File: src/rtl/fec_pkg.sv
// Shared types and constants for the frame serializer.
// Holds the FSM state type and the frame format word counts.
package fec_pkg;

  typedef enum logic [1:0] {
    ST_IDLE,
    ST_START,
    ST_DATA,
    ST_STOP
  } ser_state_e;

  localparam int FMT0_WORDS       = 8;
  localparam int FMT1_WORDS       = 4;
  localparam int DEF_CLKS_PER_BIT = 16;

endpackage

File: src/rtl/frame_serializer_bit_timer.sv
// Bit-period timer: counts CLKS_PER_BIT cycles per line bit.
// tick marks the last cycle of each period; restart holds it at zero.
module bit_timer
  import fec_pkg::*;
#(
  parameter int CLKS_PER_BIT = DEF_CLKS_PER_BIT
) (
  input  logic clk,
  input  logic rst,
  input  logic restart,
  output logic tick
);

  localparam int CW = (CLKS_PER_BIT > 1) ? $clog2(CLKS_PER_BIT) : 1;
  localparam logic [CW-1:0] CNT_LAST = CW'(CLKS_PER_BIT - 1);

  logic [CW-1:0] cnt_q, cnt_d;

  assign tick = (cnt_q == CNT_LAST) & ~restart;

  // Next count: wrap to zero at the end of a period or on restart
  always_comb begin
    cnt_d = cnt_q + CW'(1);
    if (restart || tick) begin
      cnt_d = '0;
    end
  end

  // Counter register
  always_ff @(posedge clk or posedge rst) begin
    if (rst) begin
      cnt_q <= '0;
    end else begin
      cnt_q <= cnt_d;
    end
  end

endmodule

File: src/rtl/frame_serializer.sv
// Frame serializer: sends N words as start/data(LSB first)/stop bits.
// N is 4 for the short format, DATA_DEPTH otherwise; tx_out is registered.
module frame_serializer
  import fec_pkg::*;
#(
  parameter int DATA_WIDTH   = 10,
  parameter int DATA_DEPTH   = FMT0_WORDS,
  parameter int CLKS_PER_BIT = DEF_CLKS_PER_BIT
) (
  input  logic                                 clk,
  input  logic                                 rst,
  input  logic [DATA_DEPTH-1:0][DATA_WIDTH-1:0] par_in,
  input  logic                                 enc_used,
  input  logic                                 load_valid,
  output logic                                 load_ready,
  output logic                                 tx_out,
  output logic                                 busy,
  output logic                                 frame_done
);

  localparam int WI_W = (DATA_DEPTH > 1) ? $clog2(DATA_DEPTH) : 1;
  localparam int BI_W = (DATA_WIDTH > 1) ? $clog2(DATA_WIDTH) : 1;
  localparam logic [WI_W-1:0] LAST_W0 = WI_W'(DATA_DEPTH - 1);
  localparam logic [WI_W-1:0] LAST_W1 = WI_W'(FMT1_WORDS - 1);
  localparam logic [BI_W-1:0] LAST_B  = BI_W'(DATA_WIDTH - 1);

  ser_state_e state_q, state_d;

  logic [WI_W-1:0] word_q, word_d;
  logic [BI_W-1:0] bit_q, bit_d;
  logic [DATA_DEPTH-1:0][DATA_WIDTH-1:0] buf_q, buf_d;
  logic enc_q, enc_d;
  logic tx_q, tx_d;
  logic tick, restart, accept, last_word, last_bit;

  assign restart   = (state_q == ST_IDLE);
  assign accept    = load_valid & (state_q == ST_IDLE);
  assign last_word = enc_q ? (word_q == LAST_W1) : (word_q == LAST_W0);
  assign last_bit  = (bit_q == LAST_B);
  assign tx_out    = tx_q;

  bit_timer #(
    .CLKS_PER_BIT(CLKS_PER_BIT)
  ) u_bit_timer (
    .clk    (clk),
    .rst    (rst),
    .restart(restart),
    .tick   (tick)
  );

  // State register
  always_ff @(posedge clk or posedge rst) begin
    if (rst) begin
      state_q <= ST_IDLE;
    end else begin
      state_q <= state_d;
    end
  end

  // Next-state logic: advance on bit-period ticks
  always_comb begin
    state_d = state_q;
    unique case (state_q)
      ST_IDLE:  if (accept) state_d = ST_START;
      ST_START: if (tick) state_d = ST_DATA;
      ST_DATA:  if (tick && last_bit) state_d = ST_STOP;
      ST_STOP:  if (tick) state_d = last_word ? ST_IDLE : ST_START;
    endcase
  end

  // Datapath next values; tx_d looks ahead so the line moves with state
  always_comb begin
    word_d = word_q;
    bit_d  = bit_q;
    buf_d  = buf_q;
    enc_d  = enc_q;
    if (accept) begin
      buf_d  = par_in;
      enc_d  = enc_used;
      word_d = '0;
      bit_d  = '0;
    end
    if (tick) begin
      unique case (state_q)
        ST_DATA: bit_d = last_bit ? '0 : bit_q + BI_W'(1);
        ST_STOP: begin
          word_d = last_word ? '0 : word_q + WI_W'(1);
          bit_d  = '0;
        end
        default: bit_d = '0;
      endcase
    end
    unique case (state_d)
      ST_START: tx_d = 1'b0;
      ST_DATA:  tx_d = buf_q[word_d][bit_d];
      default:  tx_d = 1'b1;
    endcase
  end

  // Datapath registers; line idles high
  always_ff @(posedge clk or posedge rst) begin
    if (rst) begin
      word_q <= '0;
      bit_q  <= '0;
      buf_q  <= '0;
      enc_q  <= 1'b0;
      tx_q   <= 1'b1;
    end else begin
      word_q <= word_d;
      bit_q  <= bit_d;
      buf_q  <= buf_d;
      enc_q  <= enc_d;
      tx_q   <= tx_d;
    end
  end

  // Status outputs decoded from the current state
  always_comb begin
    load_ready = (state_q == ST_IDLE);
    busy       = (state_q != ST_IDLE);
    frame_done = (state_q == ST_STOP) & tick & last_word;
  end

endmodule

File: config.mk
export PLATFORM = asap7
export DESIGN_NAME = frame_serializer
export DESIGN_NICKNAME = d
export VERILOG_FILES = /design/src/rtl/fec_pkg.sv /design/src/rtl/frame_serializer_bit_timer.sv /design/src/rtl/frame_serializer.sv
export SDC_FILE = /design/constraint.sdc
export NUM_CORES = 1
export LEC_CHECK = 0
export ABC_AREA = 0
export BUFFER_PORTS_ARGS = -buffer_cell BUFx3_ASAP7_75t_R
export CORE_MARGIN = 1
export CORE_UTILIZATION = 53
export CORNER = TC
export DETAILED_ROUTE_END_ITERATION = 12
export MAX_ROUTING_LAYER = M5
export PLACE_DENSITY = 0.75
export SLEW_MARGIN = 20
export SYNTH_ARGS = -nofsm -noshare
export SYNTH_HDL_FRONTEND = slang
export SYNTH_SLANG_ARGS = --single-unit
File: constraint.sdc
# times in ps, capacitances in fF
create_clock -name clk -period 390 [get_ports clk]
set_clock_uncertainty 10 [all_clocks]
set_input_delay 19.5 -clock clk [delete_from_list [all_inputs] [get_ports clk]]
set_output_delay 19.5 -clock clk [all_outputs]
set_load 2 [all_outputs]
File: asap7_excerpts/config.mk
# Excerpt of asap7/config.mk
# The design's config.mk overrides what is set with ?=.
export DONT_USE_CELLS          = *x1p*_ASAP7* *xp*_ASAP7*
export DONT_USE_CELLS          += SDF* ICG*
export IO_PLACER_H             ?= M4
export IO_PLACER_V             ?= M5
export PLACE_DENSITY ?= 0.60
export MIN_ROUTING_LAYER       ?= M2
export MIN_CLK_ROUTING_LAYER   ?= M4
export MAX_ROUTING_LAYER       ?= M7
File: asap7_excerpts/tech.lef
# Excerpt of asap7/lef/asap7_tech_1x_201209.lef
LAYER M1
  TYPE ROUTING ;
  DIRECTION VERTICAL ;
  PITCH 0.036 ;
  WIDTH 0.018 ;
END M1
LAYER M2
  TYPE ROUTING ;
  DIRECTION HORIZONTAL ;
  WIDTH 0.018 ;
  PITCH 0.045 0.036 ;
END M2
LAYER M3
  TYPE ROUTING ;
  DIRECTION VERTICAL ;
  PITCH 0.036 ;
  WIDTH 0.018 ;
END M3
LAYER M4
  TYPE ROUTING ;
  DIRECTION HORIZONTAL ;
  PITCH 0.048 ;
  WIDTH 0.024 ;
END M4
LAYER M5
  TYPE ROUTING ;
  DIRECTION VERTICAL ;
  PITCH 0.048 ;
  WIDTH 0.024 ;
END M5
LAYER M6
  TYPE ROUTING ;
  DIRECTION HORIZONTAL ;
  PITCH 0.064 ;
  WIDTH 0.032 ;
END M6
LAYER M7
  TYPE ROUTING ;
  DIRECTION VERTICAL ;
  PITCH 0.064 ;
  WIDTH 0.032 ;
  TYPE ROUTING ;
  DIRECTION VERTICAL ;
END M7
# Excerpt of asap7/lef/asap7sc7p5t_28_R_1x_220121a.lef
SITE asap7sc7p5t
  CLASS CORE ;
  SIZE 0.054 BY 0.270 ;
END asap7sc7p5t
File: asap7_excerpts/setRC.tcl
# Excerpt of asap7/setRC.tcl
# Resistance in kohm and capacitance in fF, per um of wire. Final timing uses extracted values instead.
set_layer_rc -layer M2 -resistance 4.62311E-02 -capacitance 1.84542E-01
set_layer_rc -layer M3 -resistance 3.63251E-02 -capacitance 1.53955E-01
set_layer_rc -layer M4 -resistance 2.03083E-02 -capacitance 1.89434E-01
set_layer_rc -layer M5 -resistance 1.93005E-02 -capacitance 1.71593E-01
set_layer_rc -layer M6 -resistance 1.18619E-02 -capacitance 1.76146E-01
set_layer_rc -layer M7 -resistance 1.25311E-02 -capacitance 1.47030E-01
set_wire_rc -signal -resistance 3.23151E-02 -capacitance 1.73323E-01
set_wire_rc -clock -resistance 5.13971E-02 -capacitance 1.44549E-01
File: asap7_excerpts/cells.lib
/* Excerpt of the cell library that the flow read, with its values unchanged. Cells: for some kinds
   of gate, the type with the most total area after synthesis (run 1). It also covers part of the
   worst setup path after synthesis (run 1). Delay tables are given for some arcs of that path, cut
   to the rows and columns near its slews and loads. Of an arc's conditions, only those that set its
   delay on the path are kept. Further tables are examples, with their first few index points only.
   Units and nominal conditions, the same in each file, are given once. Everything else is left out.
   */
/* asap7/lib/NLDM/asap7sc7p5t_AO_RVT_TT_nldm_211120.lib.gz */
library (asap7sc7p5t_AO_RVT_TT_nldm_211120) {
  delay_model : table_lookup;
  capacitive_load_unit (1,ff);
  leakage_power_unit : "1pW";
  time_unit : "1ps";
  voltage_unit : "1V";
  nom_temperature : 25;
  nom_voltage : 0.7;
  operating_conditions (PVT_0P7V_25C) {
    process : 1;
    temperature : 25;
    voltage : 0.7;
  }
  lu_table_template (delay_template_7x7_x1) {
    variable_1 : input_net_transition;
    variable_2 : total_output_net_capacitance;
  }
  cell (AO31x2_ASAP7_75t_R) {
    area : 0.23328;
    pin (Y) {
      direction : output;
      function : "(A1 * A2 * A3) + (B)";
      timing () {
        related_pin : "B";
        timing_sense : positive_unate;
        timing_type : combinational;
        when : "(A1 * A2 * !A3)";
        cell_rise (delay_template_7x7_x1) {
          index_1 ("5, 10, 20");
          index_2 ("1.44, 2.88");
          values ( \
            "23.1034, 27.172", \
            "24.6817, 28.6435", \
            "27.9571, 31.9577" \
          );
        }
      }
    }
    pin (A1) {
      direction : input;
      capacitance : 1.10756;
    }
    pin (A2) {
      direction : input;
      capacitance : 1.03094;
    }
    pin (A3) {
      direction : input;
      capacitance : 1.02065;
    }
    pin (B) {
      direction : input;
      capacitance : 0.911775;
    }
  }
  cell (AOI211x1_ASAP7_75t_R) {
    area : 0.17496;
    leakage_power () {
      value : 89.8689;
    }
    pin (Y) {
      direction : output;
      function : "(!A1 * !B * !C) + (!A2 * !B * !C)";
    }
    pin (A1) {
      direction : input;
      capacitance : 0.821352;
    }
    pin (A2) {
      direction : input;
      capacitance : 0.905058;
    }
    pin (B) {
      direction : input;
      capacitance : 0.880672;
    }
    pin (C) {
      direction : input;
      capacitance : 0.96419;
    }
  }
}
/* asap7/lib/NLDM/asap7sc7p5t_INVBUF_RVT_TT_nldm_220122.lib.gz */
library (asap7sc7p5t_INVBUF_RVT_TT_nldm_211120) {
  lu_table_template (delay_template_7x7_x1) {
    variable_1 : input_net_transition;
    variable_2 : total_output_net_capacitance;
  }
  cell (BUFx6f_ASAP7_75t_R) {
    area : 0.1458;
    pin (Y) {
      direction : output;
      function : "A";
      timing () {
        related_pin : "A";
        timing_sense : positive_unate;
        timing_type : combinational;
        cell_fall (delay_template_7x7_x1) {
          index_1 ("10, 20");
          index_2 ("5.76, 11.52, 23.04");
          values ( \
            "19.9362, 23.7036, 30.4251", \
            "23.4789, 27.2467, 33.9522" \
          );
        }
      }
    }
    pin (A) {
      direction : input;
      capacitance : 1.20287;
    }
  }
}
/* asap7/lib/NLDM/asap7sc7p5t_OA_RVT_TT_nldm_211120.lib.gz */
library (asap7sc7p5t_OA_RVT_TT_nldm_211120) {
  lu_table_template (delay_template_7x7_x1) {
    variable_1 : input_net_transition;
    variable_2 : total_output_net_capacitance;
  }
  power_lut_template (power_template_7x7_x1) {
    variable_1 : input_transition_time;
    variable_2 : total_output_net_capacitance;
  }
  cell (OA21x2_ASAP7_75t_R) {
    area : 0.10206;
    leakage_power () {
      value : 177.822;
    }
    pin (Y) {
      direction : output;
      function : "(A1 * B) + (A2 * B)";
      timing () {
        related_pin : "A1";
        timing_sense : positive_unate;
        timing_type : combinational;
        cell_rise (delay_template_7x7_x1) {
          index_1 ("5, 10, 20, 40");
          index_2 ("1.44, 2.88");
          values ( \
            "21.0349, 24.7127", \
            "22.5516, 26.2269", \
            "25.8528, 29.4723", \
            "31.4207, 35.1185" \
          );
        }
      }
      internal_power () {
        related_pin : "B";
        when : "(!A1 * A2)";
        rise_power (power_template_7x7_x1) {
          index_1 ("5, 10, 20");
          index_2 ("1.44, 2.88");
          values ( \
            "0.171632, 0.179926", \
            "0.167973, 0.176017", \
            "0.163838, 0.167562" \
          );
        }
      }
    }
    pin (A1) {
      direction : input;
      capacitance : 0.554684;
    }
    pin (A2) {
      direction : input;
      capacitance : 0.584891;
    }
    pin (B) {
      direction : input;
      capacitance : 0.572654;
    }
  }
}
/* asap7/lib/NLDM/asap7sc7p5t_SEQ_RVT_TT_nldm_220123.lib */
library (asap7sc7p5t_SEQ_RVT_TT_nldm_220123) {
  lu_table_template (delay_template_7x7) {
    variable_1 : input_net_transition;
    variable_2 : total_output_net_capacitance;
  }
  power_lut_template (passive_power_template_7x1) {
    variable_1 : input_transition_time;
  }
  cell (DFFASRHQNx1_ASAP7_75t_R) {
    area : 0.37908;
    leakage_power () {
      value : 288.555;
    }
    pin (QN) {
      direction : output;
      function : "IQN";
      timing () {
        related_pin : "CLK";
        timing_sense : non_unate;
        timing_type : rising_edge;
        cell_fall (delay_template_7x7) {
          index_1 ("5, 10, 20");
          index_2 ("2.88, 5.76, 11.52");
          values ( \
            "67.2161, 80.6453, 102.26", \
            "68.9454, 82.3745, 103.994", \
            "72.3062, 85.7377, 107.359" \
          );
        }
      }
    }
    pin (CLK) {
      direction : input;
      capacitance : 0.462899;
      internal_power () {
        when : "(!D * !RESETN * !SETN * !QN)";
        rise_power (passive_power_template_7x1) {
          index_1 ("5, 10");
          values ( \
            "0.267014, 0.264108" \
          );
        }
      }
    }
    pin (D) {
      direction : input;
      capacitance : 0.561679;
    }
    pin (RESETN) {
      direction : input;
      capacitance : 0.73979;
    }
    pin (SETN) {
      direction : input;
      capacitance : 1.07945;
    }
    ff (IQN,IQNN) {
      clear : "!SETN";
      clocked_on : "CLK";
      next_state : "!D";
      preset : "!RESETN";
    }
  }
}
/* asap7/lib/NLDM/asap7sc7p5t_SIMPLE_RVT_TT_nldm_211120.lib.gz */
library (asap7sc7p5t_SIMPLE_RVT_TT_nldm_211120) {
  lu_table_template (delay_template_7x7_x1) {
    variable_1 : input_net_transition;
    variable_2 : total_output_net_capacitance;
  }
  cell (AND4x1_ASAP7_75t_R) {
    area : 0.10206;
    pin (Y) {
      direction : output;
      function : "(A * B * C * D)";
      timing () {
        related_pin : "C";
        timing_sense : positive_unate;
        timing_type : combinational;
        cell_rise (delay_template_7x7_x1) {
          index_1 ("5, 10");
          index_2 ("0.72, 1.44, 2.88");
          values ( \
            "29.1227, 33.2844, 40.2622", \
            "30.149, 34.2981, 41.2794" \
          );
        }
      }
    }
    pin (A) {
      direction : input;
      capacitance : 0.59462;
    }
    pin (B) {
      direction : input;
      capacitance : 0.552521;
    }
    pin (C) {
      direction : input;
      capacitance : 0.549304;
    }
    pin (D) {
      direction : input;
      capacitance : 0.567779;
    }
  }
  cell (NAND2x1_ASAP7_75t_R) {
    area : 0.08748;
    leakage_power () {
      value : 91.2355;
    }
    pin (Y) {
      direction : output;
      function : "(!A) + (!B)";
    }
    pin (A) {
      direction : input;
      capacitance : 0.990183;
    }
    pin (B) {
      direction : input;
      capacitance : 0.990331;
    }
  }
  cell (OR2x2_ASAP7_75t_R) {
    area : 0.08748;
    leakage_power () {
      value : 150.186;
    }
    pin (Y) {
      direction : output;
      function : "(A) + (B)";
    }
    pin (A) {
      direction : input;
      capacitance : 0.506717;
    }
    pin (B) {
      direction : input;
      capacitance : 0.520764;
    }
  }
  cell (OR4x2_ASAP7_75t_R) {
    area : 0.11664;
    pin (Y) {
      direction : output;
      function : "(A) + (B) + (C) + (D)";
      timing () {
        related_pin : "C";
        timing_sense : positive_unate;
        timing_type : combinational;
        cell_fall (delay_template_7x7_x1) {
          index_1 ("5, 10, 20");
          index_2 ("2.88, 5.76, 11.52");
          values ( \
            "49.4494, 56.8779, 68.85", \
            "50.5605, 57.9563, 69.9492", \
            "52.5477, 59.9689, 71.9651" \
          );
        }
      }
    }
    pin (A) {
      direction : input;
      capacitance : 0.594252;
    }
    pin (B) {
      direction : input;
      capacitance : 0.551577;
    }
    pin (C) {
      direction : input;
      capacitance : 0.548324;
    }
    pin (D) {
      direction : input;
      capacitance : 0.565738;
    }
  }
}
[After elaboration in Yosys (flattened, before gate mapping)]
Index checks and enable logic that the tools add are counted.
Storage, ports and cells
  flip-flop bits (word level): 95
  bits in latches: 0
  RAM bits: 0
  memory bits (read-only): 0
  input port bits: 84
  output and inout bits: 4
  logic and storage cells: 58
  memories kept: 0
Operators by class
  $add $sub $neg: 3
  $mul: 0
  divide/modulo/power cells: 0
  order comparisons: 2
  eq/ne operators: 9
  shift operators: 0
  muxes and demuxes: 21
  bitwise logic cells: 5
  reductions and logical operators: 4
Operator list (count)
  $bmux 10 s3: 1
  $mux 4: 5
  $mux 3: 4
  $mux 10: 1
  $add 4x1->4 const B: 2
  $eq 4x4->1 const B: 2
  $mux 2: 4
  $pmux 2 s4: 1
  $eq 2x2->1 const B: 3
  $lt 4x5->1 const B: 1
  $and 1x1->1: 4
  $bmux 1 s4: 1
  $eq 2x1->1 const B: 2
  $lt 3x4->1 const B: 1
  $add 3x1->3 const B: 1
  $eq 3x2->1 const B: 1
  $eq 3x3->1 const B: 1
  $mux 1: 3
  $logic_not 2->1: 1
  $pmux 1 s2: 1
  $reduce_bool 2->1: 1
  $logic_and 1x1->1: 1
  $logic_or 1x1->1: 1
  $not 1->1: 1

[Longest topological paths before layout]
Gate-level depths: netlist (run 1).
  depth in word-level cells: 10
  depth in mapped cells: 12
  mapped depth without buffers: 10

[Hierarchy]
From an unflattened synthesis (run 1), not the netlist that was laid out.
Unflattened totals
  cells, all modules: 502
  area, all modules: 74.897 um^2
By module, submodules not included
  frame_serializer: times used 1, cells an instance 485, area each 72.171 um^2, sequential area each 34.496 um^2
  bit_timer: times used 1, cells an instance 17, area each 2.726 um^2, sequential area each 1.516 um^2

[Least setup slack after synthesis (run 1)]
Ideal clock, no wire load.
  path kind: register to register
  start point: reg u_bit_timer.cnt_q[1]
  end point: reg tx_q (netlist: tx_out)
  setup time: 19.0 ps
  arrival: 385.8 ps
  data required time: 361.0 ps
  setup slack: -24.8 ps
  cell stages (with the launch flop): 12
  path buffers: 2
  period minus slack after synthesis: 414.8 ps
  path through: DFFASRHQNx1 -> OR4x1 -> BUFx6f -> OR4x2 -> AND2x4 -> INVx5 -> BUFx12f -> AND4x1 -> OA33x2 -> AND4x1 -> OA21x2 -> AO31x2
On the way
  cells in the longest elaborated chain, start to end: 8
  elaborated cells on any way between the ends: 16
  classes of those cells: 3 x eq/ne; 11 x mux; 1 x bitwise; 1 x reduce/logical
RTL lines
  start: declaration: RTL line frame_serializer_bit_timer.sv:17  | logic [CW-1:0] cnt_q, cnt_d;
  start signal: assignment: RTL line frame_serializer_bit_timer.sv:34  | cnt_q <= cnt_d;
  $eq 4x4->1 (*): RTL line frame_serializer_bit_timer.sv:19  | assign tick = (cnt_q == CNT_LAST) & ~restart;
  $and 1x1->1 (*): RTL line frame_serializer_bit_timer.sv:19
  $mux 3: RTL line frame_serializer.sv:83  | if (tick) begin
  $bmux 10 s3: RTL line frame_serializer.sv:95  | ST_DATA: tx_d = buf_q[word_d][bit_d];
  $mux 10 (implied by the code): RTL line frame_serializer.sv:95
  $bmux 1 s4: RTL line frame_serializer.sv:95
  $mux 1 (implied by the code): RTL line frame_serializer.sv:95
  $pmux 1 s2 (*): RTL line frame_serializer.sv:93  | unique case (state_d)
  named net tx_d: RTL line frame_serializer.sv:33  | logic tx_q, tx_d;
  end signal: assignment: RTL line frame_serializer.sv:113  | tx_q <= tx_d;
  end: declaration: RTL line frame_serializer.sv:33
The timed path passes the listed nets; every way through them passes the cells marked *. The select of a mux whose other input is x is not followed.
A chain may end at the register's enable or synchronous reset.

[Final worst setup path (run 1)]
  start point: reg state_q[1]
  end point: reg tx_q (netlist: tx_out)
On the way
  cells in the longest elaborated chain, start to end: 10
  elaborated cells on any way between the ends: 26
  classes of those cells: 5 x eq/ne; 16 x mux; 3 x bitwise; 2 x reduce/logical
RTL lines
  start: declaration: RTL line frame_serializer.sv:27  | ser_state_e state_q, state_d;
  start signal: assignment: RTL line frame_serializer.sv:56  | state_q <= state_d;
  $logic_not 2->1: RTL line frame_serializer.sv:36, frame_serializer.sv:37, frame_serializer.sv:63
  $and 1x1->1: RTL line frame_serializer.sv:37  | assign accept = load_valid & (state_q == ST_IDLE);
  $mux 3: RTL line frame_serializer.sv:77  | if (accept) begin
  $mux 3: RTL line frame_serializer.sv:84  | unique case (state_q)
  $mux 3: RTL line frame_serializer.sv:83
  $bmux 10 s3: RTL line frame_serializer.sv:95
  $mux 10 (implied by the code): RTL line frame_serializer.sv:95
  $bmux 1 s4: RTL line frame_serializer.sv:95
  $mux 1 (implied by the code): RTL line frame_serializer.sv:95
  $pmux 1 s2 (*): RTL line frame_serializer.sv:93
  named net tx_d: RTL line frame_serializer.sv:33
Marks and branches as above.

[The excerpt's cells in the synthesized netlist (run 1)]
Instances and area
  DFFASRHQNx1: count 95, total area 36.013 um^2
  OA21x2: count 109, total area 11.125 um^2
  NAND2x1: count 72, total area 6.299 um^2
  OR2x2: count 32, total area 2.799 um^2
  AOI211x1: count 13, total area 2.274 um^2
  AND4x1: count 13, total area 1.327 um^2
  AO31x2: count 3, total area 0.700 um^2
  BUFx6f: count 3, total area 0.437 um^2
  OR4x2: count 1, total area 0.117 um^2
  types not in the excerpt (32): count 207, total area 19.289 um^2
  total: count 548, total area 80.380 um^2

[Slew, load and delay along the worst setup path after synthesis (run 1)]
Ideal clock, no wire load.
Start of the path
  path kind: register to register
  launch clock arrival: 0.0 ps
Arc by arc
  DFFASRHQNx1: timing arc CLK->QN, edges rise->fall, input transition 0.0 ps, fanout 5, load 4.30 fF, arc delay 72.1 ps
  OR4x1: timing arc C->Y, edges fall->fall, input transition 47.2 ps, fanout 1, load 1.20 fF, arc delay 46.7 ps
  BUFx6f: timing arc A->Y, edges fall->fall, input transition 17.8 ps, fanout 10, load 6.25 fF, arc delay 23.0 ps
  OR4x2: timing arc C->Y, edges fall->fall, input transition 11.9 ps, fanout 5, load 3.73 fF, arc delay 53.1 ps
  AND2x4: timing arc B->Y, edges fall->fall, input transition 25.6 ps, fanout 10, load 9.47 fF, arc delay 31.8 ps
  INVx5: timing arc A->Y, edges fall->rise, input transition 20.6 ps, fanout 5, load 5.90 fF, arc delay 13.9 ps
  BUFx12f: timing arc A->Y, edges rise->rise, input transition 15.8 ps, fanout 10, load 8.15 fF, arc delay 19.9 ps
  AND4x1: timing arc A->Y, edges rise->rise, input transition 11.4 ps, fanout 1, load 0.49 fF, arc delay 26.6 ps
  OA33x2: timing arc A2->Y, edges rise->rise, input transition 12.7 ps, fanout 1, load 0.55 fF, arc delay 25.0 ps
  AND4x1: timing arc C->Y, edges rise->rise, input transition 9.4 ps, fanout 1, load 0.55 fF, arc delay 29.0 ps
  OA21x2: timing arc A1->Y, edges rise->rise, input transition 13.6 ps, fanout 1, load 0.91 fF, arc delay 22.4 ps
  AO31x2: timing arc B->Y, edges rise->rise, input transition 10.0 ps, fanout 1, load 0.56 fF, arc delay 22.3 ps
At the end point
  arrival: 385.8 ps
  data required time: 361.0 ps
  setup slack: -24.8 ps

==> run summary, run 1 <==
Cell Count, Final, Fillers Out: 1054
critical path type: reg -> reg
vias per cell: 6.59
biggest cell delay along the critical path: 62 ps
R2R setup slack: -0.2 ps
Initial Utilization: 0.540
DRC: 0
largest net degree at the start of global routing: 85
CTS HTree Levels: 3
RePlAce Congestion: 0.728
number of global-route vias before repair: 6503
crit end category: flip-flop
Synth area leader: DFFASRHQNx1
top_reg_cell synth: DFFASRHQNx1
Sw Share: 0.280
die area: 205 um^2
main combinational cell family by area after synthesis: compound AO/OA/AOI/OAI gates
CP max-delay cell: DFFASRHQNx1
peak supply drop: 1800 uV
FMAX: 2560 MHz
DRT Pass-1 Iters: 4
P_sw: 123 uW
Max Cap Viol: 0
Die Wd: 14.3 um
area grow syn2layout: 41.0%
count of cell types in the netlist: 41
Place WS: -0.747 ps
Final #Nets: 1043
Arr. time, crit path: 446 ps
Reg power frac: 0.485
CP Launch Type: flip-flop
worst r2r src: state_q[1]$_DFF_PP0_
antenna-violating nets left: 0
Seq/Total Area, Yosys: 0.448
power per cell area: 3880 mW/mm^2
share of layout cells above drive strength 1: 0.565
CP Cell Sequence: BUFx6f, NAND3x1, OA211x2, NOR2x2, BUFx6f, AOI211x1, OA33x2, OA221x2, OR3x1, AO31x2
max-slew violation count: 0
violated checks: negative hold slack, negative setup slack
Hold Crit Class: in -> async
CP dominant cell by count: BUFx6f
Clk Latency, worst-skew pair: 67 ps
async set-or-reset flop fraction in the synthesized netlist: 1.00
Leakage: 0.114 uW
DIE HEIGHT: 14.3 um
Detailed Place HPWL: 1330 um
commonest non-fill, non-tap cell in the layout: BUFx2
row count: 45
final setup fails: 1
hold_ws: -0.362 ps
post-synthesis compound-gate area fraction: 0.258
min Tclk post-route: 390 ps
core area: 149 um^2
# IOs: 88
Tcrit/Tclk final: 1.00
Num CTS Buffers: 9
Synthesis Warnings: 1
most frequent cells in the layout: 221 x BUFx2, 112 x BUFx3, 109 x OA21x2
Yosys reg bits: 95
status: complete, but fails checks
combinational share of power: 0.139
# port buffers: 87
worst slew pin tran: 178 ps
setup ws final: -0.195 ps
CTS tree: built
total number of vias: 6942
Avg Inst Size Synth: 0.147 um^2
R2R cell count: 10
clock sink total: 95
Critical Path RT: 446 ps
XOR/XNOR Fraction of Synth Area: 0.00399
Yosys top cell area share: 0.448
Placed Cells: 813
total gr overflow: 0
DR WL/cell: 1.97 um
area share of fa/ha/maj cells after synthesis: 0
post-synthesis simple-gate area fraction: 0.222
WL final: 2080 um
Synth Cell Area: 80.4 um^2
clock transition at the registers of the reported paths: 28 ps
Buf+Inv Stages, Crit Path: 2
Rel. slew slack: 0.444
RSZ-0062 raised after global routing: true
GRT Resource Usage Total: 0.156
Crit path max-delay family: compound AO/OA/AOI/OAI gates
DR iter-0 viols: 166
CP max FO: 11
Final Hold Fails: 1
clk buf depth: 2
internal power: 316 uW
Critical R2R Capture: tx_out$_DFF_PP1_
Mapped Cells: 548
clock power share: 0.376
top cells by area, synth: DFFASRHQNx1 45%, OA21x2 14%, NAND2x1 7.8%
first-pass GRT wire length: 3190 um
diode count: 0
CTS root buf: BUFx4
==> per-stage QoR <==
stage | utilization | TNS, ps | total power (uW) | cell area [um^2]
after floorplan | - | -24.8 | 232 | 84.5
after global placement | 0.637 | 0 | 252 | 94.8
after detailed placement | 0.637 | -0.747 | 252 | 94.8
after CTS | 0.731 | 0 | 429 | 109
after global routing | 0.761 | -3.20 | 451 | 113
final | 0.761 | -0.195 | 439 | 113
==> power by group through the flow <==
stage	Clock, uW	Sequential [uW]	Combinational (uW)
4_1_cts	166	213	50.7
3_5_place_dp	0	220	32.0
5_1_grt	174	213	64.2
3_3_place_gp	0	220	31.9
2_1_floorplan	0	221	11.0
6_report	165	213	61.3
==> timing repair <==
item,CTS,global route
gates resized for setup,1,8
setup endpoints to repair,1,1
gates cloned,0,1
endpoints found under the hold margin,132,76
hold buffers,168,52
setup buffers,1,3
pin swaps,1,8
==> final cells by class <==
type,count,area [um^2]
fillers,678,35.6
inverters,43,2.03
flip-flops and latches,95,36.0
clock buffers,12,1.34
well taps,90,2.62
clock inverters,4,0.350
multi-input cells,370,39.1
repair buffers,345,27.7
tie cells,95,4.16
==> kinds of logic after synthesis <==
family | after synthesis
simple gates | 192
buf+inv | 82
xor+xnor | 2
compound gates | 176
other cells | 1
flops | 95
==> metal layers <==
metal | up-vias | routed length, um | track usage
M1 | 2632 | - | -
M2 | 3726 | 674 | 0.257
M3 | 501 | 1110 | 0.261
M4 | 83 | 213 | 0.0264
M5 | 0 | 82 | 0.0385
M6 | 0 | 0 | -
M7 | - | 0 | -
==> state kept, by name, summed over array words and instances (netlist names) <==
register and count:
word_q 3, state_q 2, bit_q 4, enc_q 1, u_bit_timer.cnt_q 4, buf_q 80
tx_out 1
==> worst max path at each step <==
stage	end	start	cells after the start
global route	tx_out$_DFF_PP1_	u_bit_timer.cnt_q[2]$_DFF_PP0_	9
floorplan	tx_out$_DFF_PP1_	u_bit_timer.cnt_q[1]$_DFF_PP0_	11
detailed placement	tx_out$_DFF_PP1_	state_q[1]$_DFF_PP0_	10
global placement	tx_out$_DFF_PP1_	state_q[1]$_DFF_PP0_	10
CTS	tx_out$_DFF_PP1_	u_bit_timer.cnt_q[1]$_DFF_PP0_	10
finish	tx_out$_DFF_PP1_	state_q[1]$_DFF_PP0_	10
==> synthesized netlist by cell type (2+ instances only) <==
| cell | n |
|---|---|
| AND3x1 | 14 |
| XOR2x2 | 2 |
| AND2x2 | 6 |
| AOI221x1 | 2 |
| NOR2x1 | 8 |
| OA22x2 | 3 |
| OAI22x1 | 3 |
| OA221x2 | 2 |
| AO31x2 | 3 |
| OA33x2 | 5 |
| OR2x2 | 32 |
| BUFx2 | 31 |
| BUFx6f | 3 |
| NAND2x1 | 72 |
| AO32x1 | 2 |
| AND4x1 | 13 |
| AOI211x1 | 13 |
| NOR3x1 | 4 |
| BUFx3 | 3 |
| AND5x1 | 2 |
| OAI21x1 | 9 |
| OR4x1 | 14 |
| AO21x1 | 7 |
| INVx1 | 40 |
| OR3x1 | 22 |
| OA21x2 | 109 |
| BUFx12f | 2 |
| OA211x2 | 10 |
| AOI21x1 | 6 |
| DFFASRHQNx1 | 95 |
==> worst min-delay path: cells and delay by family <==
kind	cells	cell delay [ps]
buffers and inverters	4	97
Note: power is estimated with default switching activity, not from simulation.
==> run 2: changes to the inputs <==
--- a/config.mk
+++ b/config.mk
@@ -8,11 +8,11 @@
 export ABC_AREA = 0
 export BUFFER_PORTS_ARGS = -buffer_cell BUFx3_ASAP7_75t_R
 export CORE_MARGIN = 1
-export CORE_UTILIZATION = 53
+export CORE_UTILIZATION = 40
 export CORNER = TC
 export DETAILED_ROUTE_END_ITERATION = 12
 export MAX_ROUTING_LAYER = M5
-export PLACE_DENSITY = 0.75
+export PLACE_DENSITY = 0.61
 export SLEW_MARGIN = 20
 export SYNTH_ARGS = -nofsm -noshare
 export SYNTH_HDL_FRONTEND = slang
==> run summary, run 2 (same netlist as run 1, synthesis figures left out) <==
status: complete, but fails checks (unchanged)
violated checks: negative hold slack (was negative hold slack, negative setup slack)
total number of vias: 6925 (was 6942)
WL final: 2060 um (was 2080 um)
Critical Path RT: 429 ps (was 446 ps)
DIE HEIGHT: 16.2 um (was 14.3 um)
worst r2r src: u_bit_timer.cnt_q[2]$_DFF_PP0_ (was state_q[1]$_DFF_PP0_)
biggest regs: buf_q x80, bit_q x4, u_bit_timer.cnt_q x4 (unchanged)
DRC: 0 (unchanged)
worst slew pin tran: 234 ps (was 178 ps)
total gr overflow: 0 (unchanged)
Final #Nets: 1060 (was 1043)
max-slew violation count: 0 (unchanged)
Buf+Inv Stages, Crit Path: 1 (was 2)
Initial Utilization: 0.405 (was 0.540)
footprint of the multi-input gates: 38.9 um^2 (was 39.1 um^2)
diode count: 0 (unchanged)
crit path from: u_bit_timer.cnt_q[2]$_DFF_PP0_ (was state_q[1]$_DFF_PP0_)
peak supply drop: 1870 uV (was 1800 uV)
Leakage: 0.117 uW (was 0.114 uW)
Max Cap Viol: 0 (unchanged)
CTS HTree Levels: 3 (unchanged)
Clk Latency, worst-skew pair: 67 ps (about the same)
Top Usage Layer GRT: M2 (was M3)
Die Wd: 16.2 um (was 14.3 um)
clock transition at the registers of the reported paths: 28 ps (about the same)
largest net degree at the start of global routing: 67 (was 85)
FMAX: 2570 MHz (was 2560 MHz)
number of flip-flops in the largest register: 80 (unchanged)
clk buf depth: 2 (unchanged)
DR WL/cell: 1.89 um (was 1.97 um)
grt M2 use: 0.215 (was 0.257)
Worst setup endpoint: tx_out$_DFF_PP1_ (unchanged)
# IOs: 88 (unchanged)
Detailed Place HPWL: 1440 um (was 1330 um)
RSZ-0062 raised after global routing: true (unchanged)
first-pass GRT wire length: 3130 um (was 3190 um)
Rel. slew slack: 0.270 (was 0.444)
number of global-route vias before repair: 6362 (was 6503)
GRT Resource Usage Total: 0.121 (was 0.156)
CTS tree: built (unchanged)
antenna-violating nets left: 0 (unchanged)
R2R setup slack: 1 ps (was -0.2 ps)
clock sink total: 95 (unchanged)
DRT Pass-1 Iters: 4 (unchanged)
Final Hold Fails: 1 (unchanged)
row count: 52 (was 45)
commonest non-fill, non-tap cell in the layout: BUFx2 (unchanged)
die area: 262 um^2 (was 205 um^2)
area grow syn2layout: 43.2% (was 41.0%)
total power: 448 uW (was 439 uW)
Num CTS Buffers: 9 (unchanged)
CP Cell Sequence: OR4x1, OR4x2, AND2x6, INVx8, AND4x1, OA33x2, AND4x1, OA21x2, AO31x2 (was BUFx6f, NAND3x1, OA211x2, NOR2x2, BUFx6f, AOI211x1, OA33x2, OA221x2, OR3x1, AO31x2)
Arr. time, crit path: 428 ps (was 446 ps)
CP Launch Type: flip-flop (unchanged)
Crit path max-delay family: simple AND/OR/NAND/NOR gates (was compound AO/OA/AOI/OAI gates)
crit end category: flip-flop (unchanged)
CTS root buf: BUFx4 (unchanged)
Placed Cells: 835 (was 813)
GRT M4 Usage: 0.0205 (was 0.0264)
Cell Count, Final, Fillers Out: 1085 (was 1054)
Place WS: -1.76 ps (was -0.747 ps)
critical path type: reg -> reg (unchanged)
# port buffers: 87 (unchanged)
share of layout cells above drive strength 1: 0.572 (was 0.565)
M3 Use GR: 0.193 (was 0.261)
core area: 199 um^2 (was 149 um^2)
power per cell area: 3890 mW/mm^2 (was 3880 mW/mm^2)
min Tclk post-route: 389 ps (was 390 ps)
number of cells on the critical path: 9 (was 10)
Fillers: 1023 (was 678)
hold_ws: -2.54 ps (was -0.362 ps)
RePlAce Congestion: 0.705 (was 0.728)
DR iter-0 viols: 205 (was 166)
Most flops, register: buf_q (unchanged)
CP max FO: 6 (was 11)
vias per cell: 6.38 (was 6.59)
setup ws final: 1.19 ps (was -0.195 ps)
Hold Crit Class: in -> async (unchanged)
CP max-delay cell: DFFASRHQNx1 (unchanged)
CP dominant cell by count: AND4x1 (was BUFx6f)
R2R cell count: 9 (was 10)
final setup fails: 0 (was 1)
most frequent cells in the layout: 220 x BUFx2, 130 x BUFx3, 109 x OA21x2 (was 221 x BUFx2, 112 x BUFx3, 109 x OA21x2)
Reg area: 36.0 um^2 (unchanged)
Critical R2R Capture: tx_out$_DFF_PP1_ (unchanged)
Tcrit/Tclk final: 0.997 (was 1.00)
biggest cell delay along the critical path: 67 ps (was 62 ps)
==> run 2: cell types whose count changed in the layout (fill, tap and decap cells not counted), moves of 2 or more <==
cell | before | now
BUFx10 | 0 | 2
BUFx6f | 10 | 8
INVx5 | 2 | 0
BUFx3 | 112 | 130
AND2x4 | 2 | 0
INVx3 | 3 | 5
==> run 2: where the power goes <==
part           leakage, uW  internal, uW  total, uW  switching (uW)
logic               0.0973          36.9       60.5            23.5
clock network      0.00226          76.0        174            98.2
registers           0.0175           213        213               0
total                0.117           326        448             122
==> run 2: timing repair <==
action / 4_1_cts / 5_1_grt
hold endpoints to repair: 126 / 24
resized for setup: 2 / 9
pin swaps: 1 / 14
endpoints found under the setup margin: 1 / 1
setup buffers: 3 / 9
hold buffers: 172 / 48
gates cloned: 0 / 2
==> run 2: area by class of cell <==
type	instances	share of cell area
clock inverters	4	0.00266
repair buffers	360	0.252
repair inverters	2	0.00152
flip-flops and latches	95	0.313
inverters	43	0.0180
multi-input cells	370	0.338
tie cells	95	0.0361
well taps	104	0.0263
clock buffers	12	0.0130
==> run 2: tightest hold or removal path, cell delays in order <==
cell   delay (ps)
BUFx2          15
BUFx3          16
BUFx2          19
INVx3          41
==> run 2: metrics by stage <==
stage	setup TNS, ps	hold slack [ps]	cell area, um^2	util
2_1_floorplan	-24.8	20.2	84.5	-
3_3_place_gp	0	35.3	95.6	0.481
3_5_place_dp	-1.76	35.4	95.6	0.481
4_1_cts	0	-26.8	110	0.555
5_1_grt	-1.48	2.01	115	0.579
6_report	0	-2.54	115	0.579
==> run 2: how the worst min path moves through the flow <==
stage	endpoint	slack, ps	cells after the start
after floorplan	buf_q[10]$_DFFE_PP0P_	20	1
after global placement	buf_q[30]$_DFFE_PP0P_	35	2
after detailed placement	buf_q[58]$_DFFE_PP0P_	35	2
after CTS	buf_q[23]$_DFFE_PP0P_	-27	3
after global routing	bit_q[3]$_DFF_PP0_	2	4
final	bit_q[3]$_DFF_PP0_	-3	4
==> run 2: layer usage <==
layer	vias up	routed length, um
M1	2666	-
M2	3817	788
M3	387	1060
M4	55	152
M5	0	58
M6	0	0
M7	-	0
